`src/rtl/l1_dcache.sv`:
```
// Direct-mapped, write-back, write-allocate L1 data cache for the LC-3b memory stage.
// Hits complete in the same cycle; misses optionally write back the victim, then fill.
module l1_dcache #(
    parameter int unsigned NUM_SETS   = 8,
    parameter int unsigned LINE_BYTES = 16
) (
    input  logic                      clk,
    input  logic                      reset,
    input  logic                      mem_read,
    input  logic                      mem_write,
    input  logic [1:0]                mem_byte_enable,
    input  logic [15:0]               mem_address,
    input  logic [15:0]               mem_wdata,
    output logic [15:0]               mem_rdata,
    output logic                      mem_resp,
    output logic                      pmem_read,
    output logic                      pmem_write,
    output logic [15:0]               pmem_address,
    output logic [LINE_BYTES*8-1:0]   pmem_wdata,
    input  logic [LINE_BYTES*8-1:0]   pmem_rdata,
    input  logic                      pmem_resp
);

    localparam int unsigned LINE_W = LINE_BYTES * 8;
    localparam int unsigned OFF_W  = 4;
    localparam int unsigned IDX_W  = $clog2(NUM_SETS);
    localparam int unsigned TAG_W  = 16 - OFF_W - IDX_W;

    typedef enum logic [1:0] {
        IDLE      = 2'd0,
        WRITEBACK = 2'd1,
        ALLOCATE  = 2'd2
    } state_t;

    state_t                 state;
    logic [NUM_SETS-1:0]    valid;
    logic [NUM_SETS-1:0]    dirty;
    logic [TAG_W-1:0]       tag_arr  [NUM_SETS];
    logic [LINE_W-1:0]      data_arr [NUM_SETS];

    // Miss context captured on leaving IDLE so the refill does not depend on the CPU holding its request
    logic [TAG_W-1:0]       miss_tag;
    logic [IDX_W-1:0]       miss_idx;

    logic [TAG_W-1:0]       req_tag;
    logic [IDX_W-1:0]       req_idx;
    logic [2:0]             word_sel;
    logic                   req;
    logic                   hit;
    logic                   unused_addr_bit;

    assign req_tag         = mem_address[15 -: TAG_W];
    assign req_idx         = mem_address[OFF_W +: IDX_W];
    assign word_sel        = mem_address[3:1];
    assign req             = mem_read | mem_write;
    assign hit             = valid[req_idx] && (tag_arr[req_idx] == req_tag);
    assign unused_addr_bit = mem_address[0];

    // CPU-side response and pmem strobes decoded from the current state
    always_comb begin
        mem_resp     = 1'b0;
        mem_rdata    = 16'h0000;
        pmem_read    = 1'b0;
        pmem_write   = 1'b0;
        pmem_address = 16'h0000;
        pmem_wdata   = '0;
        case (state)
            IDLE: begin
                mem_resp = req && hit;
                if (req && hit && mem_read) begin
                    mem_rdata = data_arr[req_idx][{word_sel, 4'b0000} +: 16];
                end
            end
            WRITEBACK: begin
                pmem_write   = 1'b1;
                pmem_address = {tag_arr[miss_idx], miss_idx, 4'b0000};
                pmem_wdata   = data_arr[miss_idx];
            end
            ALLOCATE: begin
                pmem_read    = 1'b1;
                pmem_address = {miss_tag, miss_idx, 4'b0000};
            end
            default: ;
        endcase
    end

    // Controller state, line metadata and data array updates
    always_ff @(posedge clk) begin
        if (reset) begin
            state    <= IDLE;
            valid    <= '0;
            dirty    <= '0;
            miss_tag <= '0;
            miss_idx <= '0;
        end else begin
            case (state)
                IDLE: begin
                    if (req && hit) begin
                        if (mem_write) begin
                            if (mem_byte_enable[0]) begin
                                data_arr[req_idx][{word_sel, 4'b0000} +: 8] <= mem_wdata[7:0];
                            end
                            if (mem_byte_enable[1]) begin
                                data_arr[req_idx][{word_sel, 4'b1000} +: 8] <= mem_wdata[15:8];
                            end
                            if (|mem_byte_enable) begin
                                dirty[req_idx] <= 1'b1;
                            end
                        end
                    end else if (req) begin
                        miss_tag <= req_tag;
                        miss_idx <= req_idx;
                        // An invalid line is never written back even if its dirty bit is stale
                        state    <= (valid[req_idx] && dirty[req_idx]) ? WRITEBACK : ALLOCATE;
                    end
                end
                WRITEBACK: begin
                    if (pmem_resp) begin
                        dirty[miss_idx] <= 1'b0;
                        state           <= ALLOCATE;
                    end
                end
                ALLOCATE: begin
                    if (pmem_resp) begin
                        data_arr[miss_idx] <= pmem_rdata;
                        tag_arr[miss_idx]  <= miss_tag;
                        valid[miss_idx]    <= 1'b1;
                        dirty[miss_idx]    <= 1'b0;
                        state              <= IDLE;
                    end
                end
                default: state <= IDLE;
            endcase
        end
    end

endmodule

```
`config.mk`:
```
export PLATFORM = asap7
export DESIGN_NAME = l1_dcache
export DESIGN_NICKNAME = d
export VERILOG_FILES = /design/src/rtl/l1_dcache.sv
export SDC_FILE = /design/constraint.sdc
export NUM_CORES = 2
export LEC_CHECK = 0
export BUFFER_PORTS_ARGS = -buffer_cell BUFx2_ASAP7_75t_R
export CORE_MARGIN = 2
export CORE_UTILIZATION = 40
export CORNER = BC
export DETAILED_ROUTE_END_ITERATION = 10
export SYNTH_ARGS = -nofsm -noshare
export SYNTH_HDL_FRONTEND = slang
export SYNTH_SLANG_ARGS = --single-unit
```
`constraint.sdc`:
```
# times in ps, capacitances in fF
create_clock -name clk -period 310 [get_ports clk]
set_input_delay 15.5 -clock clk [delete_from_list [all_inputs] [get_ports clk]]
set_output_delay 15.5 -clock clk [all_outputs]
set_load 3 [all_outputs]
```
After elaboration in Yosys (flattened, before gate mapping):

Memory sizes are Yosys's and may differ from the RTL's. A register that Yosys moved wholly into a read port is not among the register bits.
Cells that the tools add are included.

* flip-flop bits (word level): 30
* bits in writable memories: 1096
* input port bits: 167
* output and inout bits: 163
* logic and storage cells: 355
* memories kept: 2

* add/subtract/negate cells: 2
* magnitude comparators: 4
* eq/ne operators: 11
* shifts and indexed selects: 5
* mux-type cells: 177
* bitwise gates (word level): 134
* reductions and logical operators: 15

Memory list
* data_arr: words 8, width 128, read ports 2, clocked after Yosys merged registers in 1, wr ports 1, line 39 `logic [LINE_W-1:0] data_arr [NUM_SETS];`
* tag_arr: words 8, width 9, read ports 2, clocked after Yosys merged registers in 1, wr ports 1, line 38 `logic [TAG_W-1:0] tag_arr [NUM_SETS];`

Operator list (count)
* 128-bit two-way mux: 5
* 8-bit by 9-bit variable shift with 128-bit output (first input constant): 2
* 8-bit by 9-bit indexed part select with 128-bit output: 2
* 1-bit two-way mux: 149
* 1-bit bitwise OR: 129
* 128-bit OR reduction: 1
* 128-bit by 8-bit indexed part select with 16-bit output: 1
* 16-bit two-way mux: 2
* 8-bit two-way mux: 4
* 16-bit one-hot mux with 2 select lines: 1
* 7-bit negation with 9-bit output: 2
* 8-bit bitwise OR: 2
* 8-bit one-hot mux with 2 select lines: 1
* 3-bit two-way mux: 5
* 2-bit inequality test (second input constant): 7
* 2-bit two-way mux: 5
* 9-bit == test: 1
* 8-bit bitwise AND: 1
* 3-bit by 4-bit less-than comparator with 1-bit output (second input constant): 2
* 8-bit inverter: 1
* 1-bit binary-select mux with 3-bit select: 2
* 1-bit demux with 3-bit select: 2
* 3-bit by 1-bit >= comparator with 1-bit output (second input constant): 2
* 1-bit logical AND: 6
* 12 further kinds: 13

Longest topological paths before layout:

* depth after elaboration: 10
* gate-level depth with buffers: 15
* depth with buffers taken out: 9

Least setup slack after synthesis:

Ideal clock, no wire load.

* path type: flip-flop to flip-flop
* start: reg state[1]
* end: mem data_arr[7][72] in the netlist's numbering
* library setup time: 15.1 ps
* data arrival time: 286.4 ps
* required time: 294.9 ps
* setup slack: 8.6 ps
* stages on the path, launching flop included: 13
* path buffers: 3
* period minus slack after synthesis: 301.4 ps
* cells stage by stage: DFFHQNx1 -> INVx1 -> AND4x1 -> BUFx6f -> AND2x2 -> AO21x1 -> AND3x1 -> BUFx6f -> NAND2x1 -> OA31x2 -> BUFx2 -> NAND2x1 -> OA21x2

* word-level cells in the longest chain between the ends: 6
* elaborated cells on any way between the ends: 17
* those cells by class: eq/ne: 1; mux: 13; bitwise: 1; reduce/logical: 2

Ends and longest elaborated chain
* from (decl): line 35 `state_t state;`
* from (signal assigned): line 114 `state <= (valid[req_idx] && dirty[req_idx]) ? WRITEBACK : ALLOCATE;`
* 2-bit == test or 2-bit logical NOT (tied branches): line 96 `case (state)`
* 1-bit two-way mux: line 96
* 1-bit two-way mux: line 89 `if (reset) begin`
* 1-bit two-way mux (not written as such) (tied with other cells): line 125 `data_arr[miss_idx] <= pmem_rdata;`
* 128-bit OR reduction (no source line) (tied with other cells)
* 128-bit two-way mux (no source line) or 3-bit two-way mux (tied branches)
* to (decl): line 39

Parallel ways exist; a longest one is shown, timed or not.

==> qor.yml <==
wl_m2_mm: 12.6
drcViolationCount: 0
vdd_drop_max_v: 0.0161
io_pins: 330
grt_pass1_wl_mm: 52.6
cts_tree: "done"
status: "finished, violations left"
cts-buffers-inserted: 61
crit_fanout: 4
vias: 89000
ant_nets: 0
fill_cells: 11800
violations: "negative setup slack"
worstMarginPinSlew_ps: 228
yosys_warnings: 1
portBuffers: 324
clock_latency_ps: 85
tns_ps: -9776
h-tree-depth: 2
area_growth_pct: 21.3
worst-path-buf-inv: 3
clkTransAtPathRegs_ps: 14
place_congestion: 0.631
final_cell_mix: "DFFHQNx1, BUFx2, INVx1"
p_leak_nw: 847
crit_type: "reg2out"
track_usage_pct: 15.7
drive_gt1_share_pct: 39.7
fin_crit_ps: 374
fp.coreArea_sq_um: 2390
dpl_worst_slack_ps: -44.1
cts.sink_count: 1129
synthXorXnorAreaFrac_pct: 0.138
synth-async-reset-ratio_pct: 0
fin_ws_ps: -64.2
crit_arrival_ps: 359
synth_comb_area_leader: "compound AO/OA/AOI/OAI gates"
synthSimpleGateAreaFrac_pct: 20.6
relSlewSlack_pct: 28.8
rsz0062_at_grt: "yes"
antenna_cells: 0
rows: 181
cts_buffer_depth: 3
first_iter_violations: 2078
required_ps: 295
holdCritPathClass: "in2reg"
worst_path_most_repeated_cell: "BUFx6f"
hold_viol: 0
setup_viol: 924
cellPowerDensity_nw_per_um2: 21300
crit_slowest_cell: "DFFHQNx1"
finalInstanceArea_sq_um: 1170
max_stage_delay_ps: 45
maxCapViolCount: 0
dieArea_sq_um: 2810
overflow: 0
die_h_microns: 53.0
cts_root_buf: "BUFx16f"
hpwl_mm: 25.5
vias_per_cell: 9.38
routed_wl_mm: 39.0
min_period_over_period_pct: 121
finalNetCount: 9148
synthAdderAreaFrac_pct: 0
layout_commonest_cell: "DFFHQNx1"
synth_compound_area_share_pct: 34.8
route.m3.wl_mm: 18.0
wl_m4_mm: 6.55
grt_start_max_net_pins: 48
ys_types: 57
die_w_microns: 53.0
avgSynthCellArea_sq_um: 0.126
routedWlPerCell_microns: 4.11
fin_skew_ps: 13.2
end_kind: "output pin"
ys_ff_latch: 1129
start_kind: "register"
yosysSeqAreaShare_pct: 34.2
cp_top_family: "compound AO/OA/AOI/OAI gates"
place_area_sq_um: 1020
synth_top_flop_cell: "DFFHQNx1"
first_pass_iters: 5
grt_pass1_vias: 74200
initial_core_util_pct: 40.2
max_freq_mhz: 2670
slew_violations: 0
crit_chain: "NAND2x2 > OA211x2 > AO21x1 > AOI211x1 > XOR2x1 > AND5x2 > BUFx6f > AND3x4 > BUFx6f > AND2x4 > OA211x2 > BUFx6f"
synth_area_sq_um: 962
synth_cells: 7665
worst register-to-register path: cells and delay by family (launching register included):
| family | cells | stage delay, ps |
|---|---|---|
| AOI/OAI and AO/OA | 5 | 108 |
| xor gates and xnor gates | 1 | 23 |
| buffers and inverters | 4 | 84 |
| DFF | 1 | 45 |
| and+or+nand+nor | 3 | 55 |
final cells by class:
| class | instances | area [sq um] | area share [%] |
|---|---|---|---|
| multi-input combinational | 5056 | 539 | 46.2 |
| sequential | 1129 | 329 | 28.2 |
| timing repair buffer | 1958 | 216 | 18.5 |
| inverter | 770 | 34.0 | 2.91 |
| clock buffer | 94 | 32.6 | 2.80 |
| tap | 453 | 13.2 | 1.13 |
| clock inverter | 21 | 2.13 | 0.182 |
| tie | 4 | 0.175 | 0.0150 |
| timing repair inverter | 1 | 0.117 | 0.0100 |
registers in the layout, summed over array words and instances (netlist names), named ones only:
| register | cells |
|---|---|
| dirty | 8 |
| valid | 8 |
| miss_idx | 3 |
| state | 2 |
| data_arr | 1024 |
| miss_tag | 9 |
| tag_arr | 72 |
layer usage:
metal	vias up	part of all wire (%)	GRT usage [%]
M4	988	17	6.77
M7	-	0.12	0.0935
M3	8578	46	30.8
M5	36	4.4	4.41
M2	49400	32	34.4
M1	29900	-	-
M6	8	0.18	0.191
per-stage QoR:
step                      std cells  utilization [%]  hold slack [ps]  total power [mW]
after floorplan                7668                -             23.5              17.3
final                          9486             48.8             7.34              24.9
after CTS                      9434             48.3           0.0545              24.6
after global placement         8471             42.5             35.3              18.5
after detailed placement       8471             42.5             35.6              18.6
after global routing           9486             48.8             5.72              25.4
cells in the mapped netlist, types with 3 or more instances:
| cell | n | area share, % |
|---|---|---|
| DFFHQNx1 | 1129 | 34 |
| INVx1 | 766 | 3.5 |
| NAND2x1 | 736 | 6.7 |
| AND3x1 | 681 | 6.2 |
| AOI21x1 | 654 | 7.9 |
| OA21x2 | 595 | 6.3 |
| OA211x2 | 580 | 7.0 |
| BUFx2 | 529 | 4.0 |
| OR3x1 | 407 | 3.7 |
| AO21x1 | 321 | 2.9 |
| OAI22x1 | 256 | 3.9 |
| AO22x1 | 236 | 3.2 |
| AOI22x1 | 80 | 1.2 |
| OR4x1 | 79 | 0.84 |
| BUFx6f | 67 | 1.0 |
| AO32x1 | 59 | 0.72 |
| NAND2x2 | 49 | 0.74 |
| OR5x1 | 49 | 0.59 |
| AND2x2 | 47 | 0.43 |
| BUFx8 | 45 | 0.82 |
| BUFx3 | 40 | 0.36 |
| OA22x2 | 36 | 0.55 |
| AO22x2 | 33 | 0.50 |
| NOR2x1 | 31 | 0.28 |
| NOR2x2 | 26 | 0.39 |
| AND4x1 | 24 | 0.25 |
| BUFx4f | 13 | 0.16 |
| BUFx12f | 12 | 0.33 |
| OR2x2 | 11 | 0.10 |
| AO31x2 | 8 | 0.19 |
| OAI21x1 | 8 | 0.097 |
| AND4x2 | 7 | 0.085 |
| AND5x1 | 6 | 0.073 |
| AO222x2 | 4 | 0.073 |
| INVx2 | 4 | 0.024 |
| BUFx5 | 3 | 0.036 |
| NOR3x1 | 3 | 0.050 |
| OA222x2 | 3 | 0.055 |
| XOR2x2 | 3 | 0.050 |
cell families (layout without fill, tap and decap cells):
family,after synthesis,after routing
compound gates,2879,2879
simple gates,2168,2169
buf+inv,1480,2844
flops,1129,1129
xor+xnor,8,8
other cells,1,4
power breakdown:
part           switching (mW)  total (mW)  internal (mW)
clock                    2.18        5.36           3.19
combinational            3.82        8.75           4.93
sequential               1.84        10.8           8.94
worst paths after layout:
check	start	to	slack [ps]	cells past startpoint
setup / recovery	tag_arr[1][4]	mem_rdata[14]	-64	12
hold reg to reg	valid[7]	valid[7]	36	1
setup reg to reg	tag_arr[1][4]	data_arr[7][34]	-21	13
hold / removal	mem_wdata[11]	data_arr[5][11]	7	5
timing repair:
action,CTS,global route
setup endpoints to repair,621,1086
gates cloned,130,20
pin swaps,145,162
setup buffers,100,60
gates resized for setup,819,177
hold buffers,619,0
hold endpoints to repair,1057,0
No activity file was read; power rests on OpenSTA's default activity.
